$ cat src/rtl/jk_sync_counter.sv
// Synchronous modulo-MODULUS up/down counter built from per-bit JK toggle cells.
// Optional build macro JK_CTR_SATURATE_EN: saturate at the limits instead of wrapping.
module jk_sync_counter #(
   parameter int WIDTH   = 4,
   parameter int MODULUS = 10
) (
   input  logic             CLK,
   input  logic             Clear,
   input  logic             En,
   input  logic             Up,
   input  logic             Load,
   input  logic [WIDTH-1:0] D,
   output logic [WIDTH-1:0] Q,
   output logic [WIDTH-1:0] Q_prim,
   output logic             TC,
   output logic             Wrap
);

   localparam logic [WIDTH-1:0] MAX_VAL = WIDTH'(MODULUS - 1);
   localparam logic [WIDTH:0]   MOD_EXT = (WIDTH + 1)'(MODULUS);

   logic [WIDTH-1:0] q_r;
   logic [WIDTH-1:0] q_prim_r;
   logic             wrap_r;
   logic [WIDTH-1:0] t_up;
   logic [WIDTH-1:0] t_dn;
   logic [WIDTH-1:0] j;
   logic [WIDTH-1:0] k;
   logic [WIDTH-1:0] q_next;
   logic [WIDTH-1:0] load_val;
   logic             count_en;
   logic             at_limit;
   logic             wrap_evt;

   // Loads of values outside the count range are forced to zero.
   function automatic logic [WIDTH-1:0] clamp_load(input logic [WIDTH-1:0] d);
      return ({1'b0, d} < MOD_EXT) ? d : '0;
   endfunction

   function automatic logic [WIDTH-1:0] jk_next(input logic [WIDTH-1:0] q,
                                                input logic [WIDTH-1:0] jv,
                                                input logic [WIDTH-1:0] kv);
      return (jv & ~q) | (~kv & q);
   endfunction

   assign load_val = clamp_load(D);
   assign count_en = En & ~Load;
   assign at_limit = Up ? (q_r == MAX_VAL) : (q_r == '0);

   always_comb begin
      t_up = '0;
      t_dn = '0;
      t_up[0] = 1'b1;
      t_dn[0] = 1'b1;
      for (int i = 1; i < WIDTH; i++) begin
         t_up[i] = t_up[i-1] & q_r[i-1];
         t_dn[i] = t_dn[i-1] & q_prim_r[i-1];
      end
   end

   // J/K drive: load forces each cell to D, wrap steers cells to the far limit.
   always_comb begin
      j = '0;
      k = '0;
      if (Load) begin
         j = load_val;
         k = ~load_val;
      end else if (En) begin
         if (at_limit) begin
`ifdef JK_CTR_SATURATE_EN
            j = '0;
            k = '0;
`else
            if (Up) begin
               j = '0;
               k = q_r;
            end else begin
               j = MAX_VAL;
               k = ~MAX_VAL;
            end
`endif
         end else if (Up) begin
            j = t_up;
            k = t_up;
         end else begin
            j = t_dn;
            k = t_dn;
         end
      end
      q_next = jk_next(q_r, j, k);
   end

`ifdef JK_CTR_SATURATE_EN
   assign wrap_evt = 1'b0;
`else
   assign wrap_evt = count_en & at_limit;
`endif

   always_ff @(posedge CLK or posedge Clear) begin
      if (Clear) begin
         q_r      <= '0;
         q_prim_r <= '1;
         wrap_r   <= 1'b0;
      end else begin
         q_r      <= q_next;
         q_prim_r <= ~q_next;
         wrap_r   <= wrap_evt;
      end
   end

   assign Q      = q_r;
   assign Q_prim = q_prim_r;
   assign Wrap   = wrap_r;
   assign TC     = count_en & at_limit;

endmodule

$ cat config.mk
export PLATFORM = ihp-sg13g2
export DESIGN_NAME = jk_sync_counter
export DESIGN_NICKNAME = d
export VERILOG_FILES = /design/src/rtl/jk_sync_counter.sv
export SDC_FILE = /design/constraint.sdc
export NUM_CORES = 1
export LEC_CHECK = 0
export BUFFER_PORTS_ARGS = -buffer_cell sg13g2_buf_2
export CORE_AREA = 24 24 87 90
export CTS_BUF_LIST = sg13g2_buf_16
export CTS_CLUSTER_SIZE = 4
export DETAILED_ROUTE_END_ITERATION = 10
export DIE_AREA = 0 0 111 114
export PLACE_DENSITY_LB_ADDON = 0.05
export SKIP_LAST_GASP = 1
export SYNTH_ARGS = -nofsm -noshare
export SYNTH_HDL_FRONTEND = slang
export SYNTH_SLANG_ARGS = --single-unit
$ cat constraint.sdc
create_clock -name CLK -period 1.1 [get_ports CLK]
set_input_delay 0 -clock CLK [delete_from_list [all_inputs] [get_ports CLK]]
set_output_delay 0 -clock CLK [all_outputs]
set_load 0.005 [all_outputs]
==> flow_summary.json, run 1 <==
{
  "status": "finished, final reports clean",
  "syn_avg_cell_area_um2": 16.5,
  "cp-end-kind": "register",
  "hold_start": "D[0]",
  "cp_max_fo": 8,
  "clockBufferDepth": 2,
  "drv_fanout": 0,
  "grt_usage_pct": 2.51,
  "syn_nets": 63,
  "hp-class": "input port to register",
  "crit_required_ps": 1100,
  "finalHoldViolations": 0,
  "fin_nets": 88,
  "fin_setup_tns_ps": 0,
  "drt-total-wl_um": 2050,
  "regArea_um2": 441,
  "final_util_pct": 31.8,
  "clk_pin_slew_ps": 20,
  "relSlewSlack_pct": 91.3,
  "ys_ff_latch": 9,
  "power_density_mw_per_mm2": 947,
  "initial_core_util_pct": 23.4,
  "grt_max_degree": 9,
  "clk-insertion-delay-late_ps": 120,
  "port_buffers": 18,
  "r2r_start": "Q[0]",
  "min_period_over_period_pct": 80.1,
  "drv_slew": 0,
  "area_growth_pct": 35.9,
  "cts_resized": 0,
  "antenna_cells": 0,
  "drc": 0,
  "hpwlAfterDp_um": 1690,
  "drt_pass1_iterations": 2,
  "cts_tree": "done",
  "drive_above_1_share_pct": 29.5,
  "fin_skew_ps": 0.549,
  "cp-startpoint": "Q[0]",
  "worst_pin_slew_ps": 217,
  "crit_path_start_kind": "register",
  "fp-row-count": 16,
  "final.min_clock_period_ps": 881,
  "fillers": 268,
  "core_mm2": 0.00380,
  "dr_total_vias": 473,
  "fmax_mhz": 1130,
  "cts_setup_buffers": 0,
  "cts-root-buf": "buf_16",
  "cts-buffers-inserted": 3,
  "setup_violations": 0,
  "syn-instance-count": 54,
  "worstSetupPathType": "register to register",
  "layout_setup_ws_ps": 219,
  "htree_levels": 1,
  "vdd_drop_max_uv": 4680,
  "cp.arrival_ps": 880,
  "pre_cts_slack_ps": 230,
  "cap_violations": 0,
  "grt_overflow": 0,
  "die_area_mm2": 0.0127,
  "synth.distinct_cells": 22,
  "grt_pass1_vias": 517,
  "clock_sinks": 9,
  "dieHeight_um": 114,
  "first_iter_violations": 47,
  "grt_antenna_before_repair": 0,
  "drtAntennaViolNets": 0,
  "gp_congestion": 0.502,
  "die_w_um": 111,
  "ys.warnings.count": 1,
  "syn-cell-area_um2": 889,
  "yosysSeqAreaShare_pct": 49.6,
  "power_leakage_nw": 167,
  "post_drt_wl_per_cell_um": 26.3,
  "grt_first_pass_wirelength_um": 3270,
  "routed_via_density": 6.06,
  "cts_hold_buf": 0,
  "num_io_pins": 19,
  "rsz0062_at_grt": "false",
  "num_tap_cells": 0,
  "multi_input_area_um2": 414
}
-- worst max-delay path: stages, from the launching register on --
cell	delay [ps]
dfrbpq_1	250
and4_1	200
o21ai_1	60
o21ai_1	130
a21o_1	130
-- cells in the final DEF (no fill, tap or decap), drive strengths merged --
cell    instances
buf            24
dfrbpq          9
o21ai           6
inv             6
a21oi           4
a21o            3
nor2b           3
and2            3
nor4            3
nor3            2
xnor2           2
nand3           2
or3             2
nand2b          2
a22oi           2
nand2           1
or2             1
nor2            1
and3            1
and4            1
-- per-stage QoR --
step	instances	hold slack (ps)	total power [mW]	cell area [um^2]
3_5_place_dp	74	206	0.645	1070
2_1_floorplan	54	112	0.578	889
5_1_grt	78	94.5	1.19	1210
4_1_cts	78	75.1	1.16	1210
3_3_place_gp	74	205	0.650	1070
6_report	78	78.1	1.14	1210
-- layout make-up --
class,count,share of cell area (%)
Clock buffer,3,11.3
Clock inverter,1,0.450
Inverter,5,2.25
Multi-Input combinational cell,39,34.2
Sequential cell,9,36.5
Timing Repair Buffer,21,15.3
-- cell families after synthesis --
group	after synthesis	synth area share, %
simple gates	22	25.7
compound gates	15	17.5
flops	9	49.6
buf+inv	6	3.88
xor+xnor	2	3.27
-- layer usage --
layer   share of wire [%]  up-vias  track usage (%)  wire length (um)
Metal5                  0        -                0                 0
Metal1                  -      247                -                 -
Metal2                 51      222             6.52              1060
Metal3                 47        4             3.89               971
Metal4                1.2        0                0                25
-- power breakdown --
group / switching (mW) / internal (mW)
logic: 0.0589 / 0.0641
clock network: 0.106 / 0.399
registers: 0.0277 / 0.489
-- registers in the layout, summed over array words and instances (netlist names) --
name    count
Q           4
Q_prim      4
Wrap        1
-- cell usage after synthesis, drive strengths merged --
| library cell | n | share of area [%] |
|---|---|---|
| a21o | 3 | 4.3 |
| a21oi | 4 | 4.7 |
| a22oi | 2 | 2.4 |
| and2 | 3 | 3.1 |
| and3 | 1 | 1.4 |
| and4 | 1 | 1.6 |
| buf | 1 | 0.82 |
| dfrbpq | 9 | 50 |
| inv | 5 | 3.1 |
| nand2 | 1 | 0.82 |
| nand2b | 2 | 2.0 |
| nand3 | 2 | 2.0 |
| nor2 | 1 | 0.82 |
| nor2b | 3 | 3.1 |
| nor3 | 2 | 2.0 |
| nor4 | 3 | 4.9 |
| o21ai | 6 | 6.1 |
| or2 | 1 | 1.0 |
| or3 | 2 | 2.9 |
| xnor2 | 2 | 3.3 |
-- path summary, 6_finish.rpt --
kind / end / slack (ps) / cells past startpoint
max: Q[3] / 220 / 4
min: Q[0] / 80 / 3
max reg2reg: Q[3] / 220 / 4
min reg2reg: Q_prim[1] / 450 / 2
max in group asynchronous: Q_prim[1] / 730 / 3
min in group asynchronous: Wrap / 90 / 2
No activity file was read; power rests on OpenSTA's default activity.
==> inputs of run 2 (changes only) <==
Clock period 1.1 ns to 0.8 ns, I/O delays scaled along.
==> flow_summary.json, run 2 (synthesis results as in run 1) <==
{
  "num_io_pins": 19,
  "rsz0062_at_grt": "true",
  "grt_first_pass_wirelength_um": 3470,
  "grt_antenna_before_repair": 0,
  "layout_setup_ws_ps": -73.6,
  "cap_violations": 0,
  "hpwlAfterDp_um": 1830,
  "grt_pass1_vias": 549,
  "wl_metal3_um": 1060,
  "power_leakage_nw": 158,
  "fin_nets": 107,
  "clk-insertion-delay-late_ps": 120,
  "port_buffers": 18,
  "drtAntennaViolNets": 0,
  "fp-row-count": 16,
  "placed_cells": 85,
  "cp_max_fo": 7,
  "drt_pass1_iterations": 4,
  "core_mm2": 0.00380,
  "die_w_um": 111,
  "power_density_mw_per_mm2": 1190,
  "antenna_cells": 0,
  "layout_commonest_cell": "buf_2",
  "area_growth_pct": 55.7,
  "post_drt_wl_per_cell_um": 24.7,
  "cp-end-kind": "register",
  "layout.cells.non_filler": 97,
  "routed_via_density": 5.41,
  "num_tap_cells": 0,
  "wl_metal4_um": 34,
  "drc": 0,
  "finalHoldViolations": 0,
  "clockBufferDepth": 2,
  "fin_skew_ps": 0.0626,
  "die_area_mm2": 0.0127,
  "cts_hold_buf": 0,
  "min_period_over_period_pct": 109,
  "crit_required_ps": 800,
  "cp.arrival_ps": 870,
  "violations": "setup timing",
  "final_util_pct": 36.4,
  "drive_above_1_share_pct": 35.1,
  "final_cell_mix": "buf_2 (21), buf_1 (19), dfrbpq_2 (6), o21ai_1 (6), inv_1 (6)",
  "relSlewSlack_pct": 91.8,
  "cts_tree": "done",
  "drv_fanout": 0,
  "status": "finished with violations",
  "fmax_mhz": 1140,
  "pre_cts_slack_ps": -53.6,
  "clock_sinks": 9,
  "gp_congestion": 0.493,
  "cts-buffers-inserted": 3,
  "first_iter_violations": 58,
  "vdd_drop_max_uv": 15500,
  "dieHeight_um": 114,
  "grt_max_degree": 9,
  "final.min_clock_period_ps": 874,
  "wirelength_metal2_um": 1300,
  "grt_usage_pct": 2.61,
  "initial_core_util_pct": 23.4,
  "setup_violations": 8,
  "drt-total-wl_um": 2400,
  "worstSetupPathType": "register to register",
  "grt_overflow": 0,
  "fin_hold_ws_ps": 76.7,
  "cts-root-buf": "buf_16",
  "worst_pin_slew_ps": 206,
  "crit_path_start_kind": "register",
  "clk_pin_slew_ps": 20,
  "drv_slew": 0,
  "hp-class": "input port to register",
  "htree_levels": 1,
  "dr_total_vias": 525
}
-- run 2: changes by cell type in the layout (fill, tap and decap cells not counted) --
cell | before | now
dfrbpq_1 | 9 | 3
nor4_1 | 2 | 0
buf_1 | 3 | 19
dfrbpq_2 | 0 | 6
nor4_2 | 1 | 3
buf_2 | 18 | 21
-- run 2: metrics by stage --
step	setup TNS (ps)	area (um^2)	power (mW)
after floorplan	0	889	0.795
after CTS	-134	1330	1.63
after global placement	-175	1150	0.918
final	-425	1380	1.64
after detailed placement	-139	1150	0.915
after global routing	-862	1380	1.71
-- run 2: final timing paths --
check                       from        end  slack (ps)  cells past startpoint
max                         Q[1]       Q[3]         -70                      5
min                         D[0]  Q_prim[0]          80                      3
max reg2reg                 Q[1]       Q[3]         -70                      5
min reg2reg                 Q[1]  Q_prim[1]         480                      3
max in group asynchronous  Clear       Q[2]         520                      3
min in group asynchronous  Clear       Wrap          90                      2
-- run 2: layout make-up --
type	count	area (um^2)
repair buffers	40	328
multi-input cells	39	435
inverters	5	27.2
clock inverters	1	5.44
fillers	259	2420
clock buffers	3	136
flip-flops and latches	9	452
-- run 2: worst max-delay path: stages, from the launching register on --
cell and delay [ps]:
dfrbpq_2 210, buf_1 90, xnor2_1 100, a21o_1 120, a21oi_1 100, a21o_1 130
-- run 2: what timing repair did --
action / 4_1_cts / 5_1_grt
setup buffers: 4 / 4
endpoints found under the setup margin: 5 / 8
resized for setup: 5 / 5
pin swaps: 6 / 11
-- run 2: metal layers --
layer	GRT usage, %	share of wire, %	up-vias
Metal4	0.116	1.4	0
Metal5	0	0	-
Metal1	-	-	284
Metal3	4.01	44	8
Metal2	6.71	54	233
-- run 2: power breakdown --
group          switching (mW)  total [mW]  internal [mW]
registers              0.0346       0.718          0.683
clock network           0.146       0.694          0.548
logic                   0.110       0.233          0.123
total                   0.290        1.64           1.35
==> inputs of run 3 (changes only) <==
Settings changed: HOLD_SLACK_MARGIN set to 0.08.
==> flow_summary.json, run 3 (synthesis results as in run 1) <==
{
  "die_w_um": 111,
  "cts_tree": "done",
  "drive_above_1_share_pct": 34.7,
  "antenna_cells": 0,
  "r2r_start": "Q[1]",
  "vdd_drop_max_uv": 15500,
  "reg2reg_to": "Q[3]",
  "dieHeight_um": 114,
  "violations": "setup timing",
  "worst_pin_slew_ps": 202,
  "cp.arrival_ps": 870,
  "core_mm2": 0.00380,
  "final_cell_mix": "buf_2 (21), buf_1 (19), dfrbpq_2 (6), o21ai_1 (6), inv_1 (6)",
  "r2r_cells": 5,
  "fp-row-count": 16,
  "layout_setup_ws_ps": -74.2,
  "clock_sinks": 9,
  "setup_violations": 8,
  "grt_pass1_vias": 555,
  "use_metal4_pct": 0.116,
  "port_buffers": 18,
  "worstSetupPathType": "register to register",
  "htree_levels": 1,
  "num_tap_cells": 0,
  "power_density_mw_per_mm2": 1180,
  "hp-class": "input port to async pin",
  "relSlewSlack_pct": 91.9,
  "clk-insertion-delay-late_ps": 120,
  "grt_max_degree": 9,
  "clk_pin_slew_ps": 20,
  "grt_overflow": 0,
  "cts-root-buf": "buf_16",
  "metal2_usage_pct": 6.71,
  "drv_fanout": 0,
  "pre_cts_slack_ps": -53.6,
  "finalHoldViolations": 0,
  "first_iter_violations": 38,
  "grt_first_pass_wirelength_um": 3480,
  "num_io_pins": 19,
  "drt-total-wl_um": 2400,
  "fin_hold_ws_ps": 85.8,
  "layout_commonest_cell": "buf_2",
  "fmax_mhz": 1140,
  "grt_util_metal3_pct": 4.01,
  "hpwlAfterDp_um": 1830,
  "crit_path_start_kind": "register",
  "fin_nets": 108,
  "clockBufferDepth": 2,
  "drt_pass1_iterations": 4,
  "post_drt_wl_per_cell_um": 24.5,
  "final_util_pct": 36.8,
  "initial_core_util_pct": 23.4,
  "dr_total_vias": 535,
  "fin_skew_ps": 0.116,
  "r2r_slack_ps": -70,
  "cp_max_fo": 7,
  "top_usage_layer": "Metal2",
  "drc": 0,
  "rsz0062_at_grt": "true",
  "cap_violations": 0,
  "min_period_over_period_pct": 109,
  "grt_usage_pct": 2.61,
  "cp-end-kind": "register",
  "drtAntennaViolNets": 0,
  "power_leakage_nw": 158,
  "gp_congestion": 0.493,
  "cts-buffers-inserted": 3,
  "grt_antenna_before_repair": 0,
  "die_area_mm2": 0.0127,
  "final.min_clock_period_ps": 874,
  "drv_slew": 0,
  "routed_via_density": 5.46,
  "crit_required_ps": 800,
  "finalPower_mw": 1.65,
  "area_growth_pct": 57.6,
  "fillers": 257,
  "status": "finished with violations"
}
-- run 3: changes by cell type in the layout (fill, tap and decap cells not counted), sizes merged --
cell	delta
dlygate4sd3	+1
-- run 3: per-layer routing --
layer | vias to the layer above | wire length, um | share of wire, %
Metal2 | 233 | 1300 | 54
Metal4 | 0 | 63 | 2.6
Metal5 | - | 0 | 0
Metal1 | 286 | - | -
Metal3 | 16 | 1040 | 43
-- run 3: critical path, cell delays in order (launching register included) --
cell      delay, ps
dfrbpq_2        210
buf_1            90
xnor2_1         100
a21o_1          120
a21oi_1         100
a21o_1          130
-- run 3: per-stage QoR --
step | setup TNS, ps | instances | instance area, um^2
after floorplan | 0 | 54 | 889
after global placement | -175 | 85 | 1150
after detailed placement | -139 | 85 | 1150
after CTS | -134 | 94 | 1340
after global routing | -862 | 98 | 1400
final | -389 | 98 | 1400
-- run 3: area by class of cell --
type | count | area, um^2 | share of cell area [%]
clock buffers | 3 | 136 | 9.72
clock inverters | 1 | 5.44 | 0.389
inverters | 5 | 27.2 | 1.94
multi-input cells | 39 | 435 | 31.1
flip-flops and latches | 9 | 452 | 32.3
repair buffers | 41 | 345 | 24.6
-- run 3: worst max-delay path by stage --
stage / from / end / slack (ps) / depth (start not counted)
floorplan: Q[0] / Q[3] / 2 / 4
global placement: Q[1] / Q_prim[2] / -50 / 4
detailed placement: Q[1] / Q[3] / -50 / 4
CTS: Q_prim[0] / Q[3] / -40 / 4
global route: Q[1] / Q[3] / -130 / 5
finish: Q[1] / Q[3] / -70 / 5
-- run 3: timing repair --
action                                  in CTS  in global routing
endpoints found under the setup margin       5                  8
pin swaps                                    6                 11
setup buffers                                4                  4
endpoints found under the hold margin        2                  0
resized for setup                            5                  5
hold buffers                                 1                  0
-- run 3: where the power goes --
group	internal, mW	total, mW	switching, mW
registers	0.683	0.718	0.0344
logic	0.126	0.236	0.111
clock network	0.548	0.694	0.146
